## src/rtl/av_cell_pkg.sv

```systemverilog
`timescale 1ns/1ps
// av_cell_pkg: cell-library timing constants and the terminal-count helper shared by the av_* counters.
// The timing constants are only applied when AV_CELL_DLY_EN is defined.
package av_cell_pkg;

  localparam real T_CK_Q   = 8.37;
  localparam real T_CL_Q   = 5.54;
  localparam real T_CI_CO  = 4.07;
  localparam int  TC_MAX_W = 64;

  // Up: at the terminal value. Down: at zero.
  function automatic logic is_tc(input logic [TC_MAX_W-1:0] q,
                                 input logic [TC_MAX_W-1:0] tc,
                                 input logic                ud);
    return ud ? (q == tc) : (q == '0);
  endfunction

endpackage

```

## src/rtl/av_c43_slice.sv

```systemverilog
`timescale 1ns/1ps
// av_c43_slice: 4-bit up/down counter cell with async clear, sync load and CI->CO cascade.
// Build option AV_CELL_DLY_EN adds the cell library's worst-case output delays.
module av_c43_slice
  import av_cell_pkg::*;
#(
  parameter logic [3:0] RST_VAL = 4'h0
) (
  input  logic       CK,
  input  logic       CLn,
  input  logic       Ln,
  input  logic       CI,
  input  logic       EN,
  input  logic       UD,
  input  logic [3:0] D,
  output logic [3:0] Q,
  output logic       CO
);

  logic [3:0] q_q, q_d;

  always_comb begin
    q_d = q_q;
    if (!Ln) begin
      q_d = D;
    end else if (CI && EN) begin
      q_d = UD ? q_q + 4'd1 : q_q - 4'd1;
    end
  end

`ifdef AV_CELL_DLY_EN
  always_ff @(posedge CK or negedge CLn) begin
    if (!CLn) q_q <= #(T_CL_Q) RST_VAL;
    else      q_q <= #(T_CK_Q) q_d;
  end

  assign #(T_CI_CO) CO = CI & (UD ? (q_q == 4'hF) : (q_q == 4'h0));
`else
  always_ff @(posedge CK or negedge CLn) begin
    if (!CLn) q_q <= RST_VAL;
    else      q_q <= q_d;
  end

  assign CO = CI & (UD ? (q_q == 4'hF) : (q_q == 4'h0));
`endif

  assign Q = q_q;

endmodule

```

## src/rtl/av_sync_counter_n.sv

```systemverilog
`timescale 1ns/1ps
// av_sync_counter_n: W-bit up/down modulo counter built from cascaded av_c43_slice cells.
// Build option AV_CELL_DLY_EN adds the cell library's worst-case output delays.
module av_sync_counter_n
  import av_cell_pkg::*;
#(
  parameter int           W       = 16,
  parameter logic [W-1:0] TC_VAL  = {W{1'b1}},
  parameter logic [W-1:0] RST_VAL = '0
) (
  input  logic         CK,
  input  logic         CLn,
  input  logic         Ln,
  input  logic         CI,
  input  logic         EN,
  input  logic         UD,
  input  logic [W-1:0] D,
  output logic [W-1:0] Q,
  output logic         CO
);

  localparam int N          = W / 4;
  localparam bit FULL_RANGE = (TC_VAL == {W{1'b1}});

  if ((W % 4) != 0 || W < 4 || W > TC_MAX_W) begin : g_bad_width
    $error("av_sync_counter_n: W=%0d must be a multiple of 4 in 4..%0d", W, TC_MAX_W);
  end

  logic [N:0]   carry;
  logic         at_tc;
  logic         wrap;
  logic         slice_ln;
  logic         co_dec;
  logic [W-1:0] slice_d;

  assign at_tc = is_tc(TC_MAX_W'(Q), TC_MAX_W'(TC_VAL), UD);

  // The modulo wrap rides on the slices' load path: a count step taken at the
  // terminal value reloads 0 (up) or TC_VAL (down) instead of counting.
  assign wrap     = Ln & CI & EN & at_tc;
  assign slice_ln = Ln & ~wrap;
  assign slice_d  = !Ln ? D : (UD ? '0 : TC_VAL);
  assign carry[0] = CI;

  for (genvar k = 0; k < N; k++) begin : g_slice
    av_c43_slice #(
      .RST_VAL(RST_VAL[4*k +: 4])
    ) u_slice (
      .CK (CK),
      .CLn(CLn),
      .Ln (slice_ln),
      .CI (carry[k]),
      .EN (EN),
      .UD (UD),
      .D  (slice_d[4*k +: 4]),
      .Q  (Q[4*k +: 4]),
      .CO (carry[k+1])
    );
  end

`ifdef AV_CELL_DLY_EN
  assign #(T_CI_CO * N) co_dec = CI & at_tc;
`else
  assign co_dec = CI & at_tc;
`endif

  // With a full-range terminal value the slice carry chain already is the CO
  // equation, so the cascade ripple path is kept; otherwise Q is decoded.
  assign CO = FULL_RANGE ? carry[N] : co_dec;

endmodule

```

## config.mk

```make
export PLATFORM = asap7
export DESIGN_NAME = av_sync_counter_n
export DESIGN_NICKNAME = d
export VERILOG_FILES = /design/src/rtl/av_cell_pkg.sv /design/src/rtl/av_c43_slice.sv /design/src/rtl/av_sync_counter_n.sv
export SDC_FILE = /design/constraint.sdc
export NUM_CORES = 1
export LEC_CHECK = 0
export ABC_AREA = 1
export BUFFER_PORTS_ARGS = -buffer_cell BUFx2_ASAP7_75t_R
export CAP_MARGIN = 25
export CORE_AREA = 1 1 9.6 9.8
export CORNER = BC
export CTS_BUF_LIST = BUFx2_ASAP7_75t_R BUFx4_ASAP7_75t_R BUFx8_ASAP7_75t_R
export CTS_CLUSTER_DIAMETER = 25
export DETAILED_ROUTE_END_ITERATION = 7
export DIE_AREA = 0 0 10.6 10.8
export SETUP_SLACK_MARGIN = 15.0
export SLEW_MARGIN = 20
export SYNTH_ARGS = -nofsm -noshare
export SYNTH_HDL_FRONTEND = slang
export SYNTH_SLANG_ARGS = --single-unit
```

## constraint.sdc

```tcl
# times in ps, capacitances in fF
create_clock -name CK -period 325 [get_ports CK]
set_clock_uncertainty 10 [all_clocks]
set_input_delay 32.5 -clock CK [delete_from_list [all_inputs] [get_ports CK]]
set_output_delay 32.5 -clock CK [all_outputs]
set_load 2 [all_outputs]
```

==> out/results.ini, run 1 <==
[status]
status=complete, no violations

[worst_hold_path]
whs_path_depth=3
hold_end=g_slice[2].u_slice.Q[0]
worstHoldStart=D[8]
hp-class=in -> reg

[grt]
grt_pass1_vias=1923
grt_pass1_wl_um=909
busiest_layer=M2
grt_overflow=0
grt.m2_usage=0.147
grt_start_max_net_pins=19
use_m3=0.128
grtUsagem4=0.0175
grt_use_total=0.0639

[cts]
numCtsBuffers=3
clock_sinks=16
clk_path_buf_depth=2
clock_latency_ps=34
cts_tree=built
root_buffer=BUFx2
htreeDepth=1
cts_setup_buffers=0
path_clk_slew_ps=24

[die]
core_um2=73.7
ioPinCount=39
dieArea_um2=114
num_rows=32
die_width_um=10.6
fp.dieH_um=10.8
start_util=0.383

[timing]
fin_ws_ps=54.6
hold_viol=0
setup_viol_count_final=0
fin_crit_sh=0.832
period_minus_slack_ps=270
fmax_ghz=3.70
drv_slew=0
rsz0062_at_grt=no
fin_setup_tns_ps=0
tightest_slew_ps=112
slew_headroom=0.649

[synthesis]
synth-warning-count=1
synthAdderAreaFrac=0.0289
yosys_register_bits=16
synth_area_um2=28.3
synth_compound_area_frac=0.240
synthXorXnorAreaFrac=0.0851
synth_comb_area_leader=simple AND/OR/NAND/NOR gates
ys_seq_area_frac=0.215
synth_top_area_share=0.215
synth.distinct_cells=33
synth_top_area_cell=DFFASRHQNx1
postSynthCellCount=225
syn_area_per_cell_um2=0.126
ys_top_cells_by_area=DFFASRHQNx1 21%, NAND2x1 11%, NOR2x1 9.6%
yosys.area_share.simple=0.344

[routing]
drt_iter0_markers=35
drt-total-wl_um=568
wl_per_cell_um=1.64
drc=0
drtAntennaViolNets=0
avgViaCountPerCell=5.72
dr.pass1.iters=3
vias=1980

[layout]
largest_reg_flops=16
area_growth_pct=19.1
drive_gt1_frac=0.369
multi_input_area_um2=19.7
antenna_cells=0
seqCellArea_um2=6.07
final_cell_area_um2=33.7
fillers=438
layout.nets=309

[power]
p_per_area_nw_per_um2=13100
leakage_nw=18.2
irDropWorstVdd_mv=2.11

[critical_path]
rr_startpoint=g_slice[2].u_slice.Q[3]
path_class=reg -> reg
start_kind=register
rr_endpoint=g_slice[2].u_slice.Q[0]
end_kind=register
arrival_ps=281
worst_r2r_path_depth=8
cp_max_fo=11
reg2reg_slack_ps=55
cp.required_ps=336

[placement]
routabilityCongestion=0.527
post-place-ws_ps=58.2
place_area_um2=33.1
hpwlAfterDp_um=465
port_buffers=38

[run]
cap_violations=0

-- power by group --
group	internal, mW	switching (mW)	total, mW
combinational	0.123	0.142	0.265
clock	0.0263	0.0272	0.0535
sequential	0.0897	0.0327	0.122
total	0.239	0.202	0.441
-- through the flow --
step | cells | total power, mW | utilization | hold slack (ps)
floorplan | 240 | 0.347 | - | 5.60
global placement | 340 | 0.391 | 0.449 | 30.2
detailed placement | 340 | 0.391 | 0.449 | 30.5
CTS | 345 | 0.445 | 0.456 | 0.465
global route | 346 | 0.459 | 0.457 | 0.552
finish | 346 | 0.441 | 0.457 | 1.22
-- worst max-delay path, cell delays in order, from the launching register on --
cell and delay [ps]:
DFFASRHQNx1 64, NOR2x1 21, NAND2x2 14, NOR2x2 12, NAND3x2 25, INVx1 12, OAI21x1 45, NOR2x1 31
AOI22x1 18
-- metal layers --
| metal | vias up | wire [um] |
|---|---|---|
| M7 | - | 0 |
| M2 | 1070 | 242 |
| M3 | 89 | 264 |
| M6 | 0 | 0 |
| M4 | 19 | 43 |
| M5 | 0 | 18 |
| M1 | 802 | - |
-- final cells by class --
class                   count  share of cell area
clock buffers               4              0.0117
inverters                  30              0.0459
multi-input cells         171               0.586
flip-flops and latches     16               0.180
well taps                  64              0.0554
tie cells                  16              0.0208
repair buffers             45              0.0996
-- synthesized netlist by cell type --
cell and number:
BUFx5 1, OAI21x1 16, OAI22x1 3, AOI22x1 4, INVx4 1, NAND2x1 35
NOR2x1 31, AND3x4 1, BUFx6f 1, INVx1 20, NAND2x2 8, DFFASRHQNx1 16
OA21x2 5, AO21x1 8, BUFx2 3, AOI211x1 6, INVx5 1, TIEHIx1 1
BUFx12f 1, AND2x2 7, XOR2x2 14, AND3x1 3, AOI21x1 13, NOR3x1 1
AO22x1 1, NAND3x2 1, NOR2x2 8, OR3x1 1, BUFx4f 1, XNOR2x2 1
FAx1 4, INVx3 1, INVx2 7
-- timing repair --
action                                 CTS  global route
endpoints found under the hold margin   16             1
gates resized for setup                  0             0
hold buffers                             1             1
-- layout by cell type (no fill, tap or decap), types with 3 or more instances in the layout --
| cell | Yosys | routed |
|---|---|---|
| INVx2 | 7 | 7 |
| NOR2x2 | 8 | 8 |
| AO21x1 | 8 | 8 |
| OA21x2 | 5 | 5 |
| TIEHIx1 | 1 | 16 |
| OAI22x1 | 3 | 3 |
| BUFx2 | 3 | 43 |
| NAND2x2 | 8 | 8 |
| INVx1 | 20 | 20 |
| AOI211x1 | 6 | 6 |
| AOI22x1 | 4 | 4 |
| AOI21x1 | 13 | 13 |
| DFFASRHQNx1 | 16 | 16 |
| XOR2x2 | 14 | 14 |
| OAI21x1 | 16 | 16 |
| NAND2x1 | 35 | 35 |
| AND3x1 | 3 | 3 |
| FAx1 | 4 | 4 |
| AND2x2 | 7 | 7 |
| BUFx3 | 0 | 5 |
| NOR2x1 | 31 | 31 |
-- how the worst max path moves through the flow --
stage / from / to / slack, ps / cells after the start
6_report: g_slice[2].u_slice.Q[3] / g_slice[2].u_slice.Q[0] / 55 / 8
5_1_grt: g_slice[2].u_slice.Q[3] / g_slice[2].u_slice.Q[0] / 48 / 8
4_1_cts: g_slice[2].u_slice.Q[3] / g_slice[2].u_slice.Q[0] / 54 / 8
3_5_place_dp: g_slice[2].u_slice.Q[3] / g_slice[2].u_slice.Q[0] / 58 / 8
3_3_place_gp: g_slice[2].u_slice.Q[3] / g_slice[2].u_slice.Q[0] / 61 / 8
2_1_floorplan: g_slice[2].u_slice.Q[0] / g_slice[2].u_slice.Q[1] / 87 / 10
-- cells by family (layout without fill, tap and decap cells) --
logic type	count (synthesis)	after routing
fa+ha+maj	4	4
buf+inv	37	79
xor+xnor	15	15
flops	16	16
simple gates	96	96
compound gates	56	56
other cells	1	16
(Power assumes the default switching activity.)
==> run 2, diff against run 1 <==
Clock period 325 ps to 270 ps, I/O delays scaled along.
==> out/results.ini, run 2 (same netlist as run 1, synthesis figures left out) <==
[status]
status=complete, no violations

[grt]
grt_pass1_vias=2024
grt_overflow=0
grt_pass1_wl_um=982
grt_use_total=0.0693
grt_start_max_net_pins=17

[routing]
wl_m3_um=291
drtAntennaViolNets=0
dr.pass1.iters=2
vias=2083
wl_per_cell_um=1.68
drc=0
drt-total-wl_um=604
avgViaCountPerCell=5.80
wl_m4_um=47
routedLengthm2_um=250
drt_iter0_markers=43

[timing]
period_minus_slack_ps=248
hold_viol=0
slew_headroom=0.813
drv_slew=0
fin_crit_sh=0.918
tightest_slew_ps=59.7
setup_viol_count_final=0
rsz0062_at_grt=no
fmax_ghz=4.04
fin_setup_tns_ps=0

[power]
switchingPower_mw=0.248
p_sw_frac=0.455
p_seq_frac=0.257
p_per_area_nw_per_um2=15600
p_comb_frac=0.625
p_clk_frac=0.118
leakage_nw=19.1
internal_power_mw=0.297
irDropWorstVdd_mv=2.21

[critical_path]
end_kind=register
cp.required_ps=280
cp-startpoint=g_slice[1].u_slice.Q[2]
arrival_ps=258
cp_max_fo=9
critical_path.most_common_cell=NOR2x1
critPathCapture=g_slice[3].u_slice.Q[0]
path_cells=NOR2x1, NAND2x1, NOR2x2, NAND3x2, INVx1, OAI21x1, BUFx3, NOR2x1, AOI22x1
start_kind=register
cp_slowest_stage_delay_ps=56
cp_slowest_cell=DFFASRHQNx1
worst_r2r_path_depth=9
path_class=reg -> reg
reg2reg_slack_ps=22
rr_startpoint=g_slice[1].u_slice.Q[2]
rr_endpoint=g_slice[3].u_slice.Q[0]

[cts]
path_clk_slew_ps=25
cts_tree=built
clk_path_buf_depth=2
clock_latency_ps=34
root_buffer=BUFx2
numCtsBuffers=3
clock_sinks=16
ctsResizeCount=0
htreeDepth=1

[layout]
multi_input_area_um2=19.7
fillers=428
area_growth_pct=23.2
largest_reg_flops=16
final_cell_area_um2=34.8
drive_gt1_frac=0.397
seqCellArea_um2=6.07
layout.nets=322
mostFrequentLayoutCells=46 x BUFx2, 35 x NAND2x1, 31 x NOR2x1
antenna_cells=0
layout_commonest_cell=BUFx2

[placement]
port_buffers=38
place_area_um2=33.9
hpwlAfterDp_um=503
routabilityCongestion=0.542

[die]
ioPinCount=39
core_um2=73.7
start_util=0.383
die_width_um=10.6
dieArea_um2=114
num_rows=32
fp.dieH_um=10.8

[run]
cap_violations=0

[worst_hold_path]
hp-class=in -> reg

==> run 2: changes by cell type in the layout (fill, tap and decap cells not counted), sizes merged <==
cell,previous run,this run
BUF,49,62
==> run 2: layout make-up <==
type / count / share of cell area
clock buffers: 4 / 0.0113
well taps: 64 / 0.0536
tie cells: 16 / 0.0201
repair buffers: 58 / 0.129
inverters: 30 / 0.0444
flip-flops and latches: 16 / 0.174
multi-input cells: 171 / 0.567
==> run 2: worst min-delay path by stage <==
stage | cells after the start | slack [ps] | end | startpoint
after floorplan | 0 | 0.1 | g_slice[0].u_slice.Q[0] | CLn
after global placement | 1 | 24 | g_slice[3].u_slice.Q[2] | CLn
after detailed placement | 1 | 24 | g_slice[3].u_slice.Q[3] | CLn
after CTS | 4 | 5 | g_slice[1].u_slice.Q[0] | D[4]
after global routing | 4 | 5 | g_slice[1].u_slice.Q[0] | D[4]
final | 4 | 5 | g_slice[1].u_slice.Q[0] | D[4]
==> run 2: power groups by stage <==
stage,clock network [mW],logic [mW],registers (mW)
after floorplan,0,0.272,0.146
after global placement,0,0.338,0.142
after detailed placement,0,0.338,0.143
after CTS,0.0647,0.341,0.140
after global routing,0.0678,0.356,0.142
final,0.0640,0.340,0.140
==> run 2: stage by stage <==
stage	power [mW]	hold WS, ps	utilization	instances	setup slack (ps)
6_report	0.544	5.47	0.472	359	22.2
5_1_grt	0.566	4.62	0.472	359	15.0
4_1_cts	0.546	4.89	0.470	357	20.6
3_5_place_dp	0.481	24.1	0.460	348	25.4
3_3_place_gp	0.480	23.7	0.460	348	28.9
2_1_floorplan	0.418	0.0965	-	240	31.7
==> run 2: what timing repair did <==
| action | CTS | global route |
|---|---|---|
| hold endpoints to repair | 19 | 0 |
| setup buffers | 0 | 2 |
| hold buffers | 5 | 0 |
| endpoints found under the setup margin | 0 | 7 |
==> run 2: critical path: cells and delay by family (launching register included) <==
family | cells | cell delay, ps
DFF | 1 | 56
and+or+nand+nor | 5 | 92
AOI/OAI and AO/OA | 2 | 38
buffers and inverters | 2 | 35
==> run 2: routing by layer <==
metal | part of all wire | up-vias | track usage
M3 | 0.48 | 105 | 0.139
M2 | 0.41 | 1131 | 0.163
M7 | 0 | - | 0
M4 | 0.078 | 19 | 0.0185
M1 | - | 828 | -
M5 | 0.025 | 0 | 0.0155
M6 | 0 | 0 | 0
==> run 3, diff against run 2 <==
Clock period 270 ps to 300 ps, I/O delays scaled along.
==> out/results.ini, run 3 (same netlist as run 1, synthesis figures left out) <==
[cts]
clk_path_buf_depth=2
path_clk_slew_ps=24
htreeDepth=1
cts_tree=built
root_buffer=BUFx2
cts_setup_buffers=0
clock_sinks=16
ctsResizeCount=0
numCtsBuffers=3
clock_latency_ps=34
hold_buffers=4

[grt]
grt_use_total=0.0684
grt_overflow=0
grt_pass1_wl_um=978
grt_start_max_net_pins=17
grt_pass1_vias=2012

[timing]
fmax_ghz=3.90
fin_setup_tns_ps=0
hold_viol=0
drv_slew=0
period_minus_slack_ps=257
tightest_slew_ps=107
rsz0062_at_grt=no
fin_crit_sh=0.856
slew_headroom=0.666
setup_viol_count_final=0

[routing]
vias=2043
drtAntennaViolNets=0
wl_per_cell_um=1.67
drc=0
avgViaCountPerCell=5.84
drt_iter0_markers=17
dr.pass1.iters=3
drt-total-wl_um=584

[layout]
largest_reg_flops=16
area_growth_pct=20.2
fin_cells=350
drive_gt1_frac=0.378
seqCellArea_um2=6.07
antenna_cells=0
fillers=422
multi_input_area_um2=19.7
mostFrequentLayoutCells=46 x BUFx2, 35 x NAND2x1, 31 x NOR2x1
layout.nets=313
layout_commonest_cell=BUFx2

[critical_path]
arrival_ps=269
worst_r2r_path_depth=10
path_class=reg -> reg
start_kind=register
rr_startpoint=g_slice[2].u_slice.Q[0]
path_cells=NAND2x2, NOR2x2, NAND2x2, NOR2x1, AOI21x1, AOI21x1, BUFx3, NOR2x1, NAND2x1, NAND2x2
cp_slowest_stage_delay_ps=65
end_kind=register
cp_top_family=simple AND/OR/NAND/NOR gates
cp.required_ps=312
path_buf_inv=1
cp_max_fo=9
cp_slowest_cell=DFFASRHQNx1
critical_path.most_common_cell=NAND2x2
reg2reg_slack_ps=43
rr_endpoint=g_slice[2].u_slice.Q[1]

[die]
start_util=0.383
num_rows=32
dieArea_um2=114
die_width_um=10.6
ioPinCount=39
fp.dieH_um=10.8
core_um2=73.7

[power]
p_seq_frac=0.276
leakage_nw=18.4
p_sw_frac=0.459
p_per_area_nw_per_um2=14100
internal_power_mw=0.260
switchingPower_mw=0.220
irDropWorstVdd_mv=2.16
p_comb_frac=0.603
p_clk_frac=0.121

[status]
status=complete, no violations

[worst_hold_path]
hp-class=in -> reg
whs_path_depth=4
hold_end=g_slice[1].u_slice.Q[0]
worstHoldStart=D[4]

[placement]
dp.cells=341
port_buffers=38
routabilityCongestion=0.538
hpwlAfterDp_um=476

[run]
cap_violations=0

## run 3: changes by cell type in the layout (fill, tap and decap cells not counted), sizes merged
cell  before  now
BUF       62   53
## run 3: layout make-up
cell class,count,share of cell area
multi-input combinational,171,0.581
tie,16,0.0206
tap,64,0.0549
timing repair buffer,49,0.108
inverter,30,0.0455
sequential,16,0.179
clock buffer,4,0.0116
## run 3: worst max-delay path by stage
stage	start	end	slack (ps)	cells after the start
final	g_slice[2].u_slice.Q[0]	g_slice[2].u_slice.Q[1]	43	10
after CTS	g_slice[2].u_slice.Q[0]	CO	44	8
after global routing	g_slice[0].u_slice.Q[2]	g_slice[2].u_slice.Q[3]	34	10
after detailed placement	g_slice[2].u_slice.Q[0]	g_slice[2].u_slice.Q[1]	46	10
after floorplan	g_slice[2].u_slice.Q[0]	g_slice[2].u_slice.Q[1]	62	10
after global placement	g_slice[2].u_slice.Q[0]	g_slice[2].u_slice.Q[3]	48	10
## run 3: power groups by stage
stage               combinational (mW)  clock, mW  sequential (mW)
detailed placement               0.290          0            0.135
CTS                              0.291     0.0586            0.133
global route                     0.304     0.0615            0.135
floorplan                        0.245          0            0.131
global placement                 0.288          0            0.135
finish                           0.289     0.0580            0.133
## run 3: layer usage
layer  track usage  vias up  wire length [um]
M7               0        -                 0
M2           0.160     1111               238
M5          0.0159        0                14
M1               -      810                 -
M4          0.0196       19                52
M6               0        0                 0
M3           0.136      103               278
## run 3: per-stage QoR
step           power [mW]  area [um2]  utilization  hold WS [ps]  setup WS [ps]
4_1_cts             0.483        33.9        0.460          1.01           43.5
5_1_grt             0.500        34.0        0.461          9.28           34.3
2_1_floorplan       0.376        28.9            -          3.10           61.7
3_3_place_gp        0.423        33.2        0.451          28.1           47.5
3_5_place_dp        0.425        33.2        0.451          27.9           46.2
6_report            0.480        34.0        0.461          9.07           43.3
## run 3: worst register-to-register path: stages (launching register included)
cell and delay (ps):
DFFASRHQNx1 65, NAND2x2 21, NOR2x2 11, NAND2x2 8, NOR2x1 10, AOI21x1 28
AOI21x1 14, BUFx3 28, NOR2x1 25, NAND2x1 15, NAND2x2 11
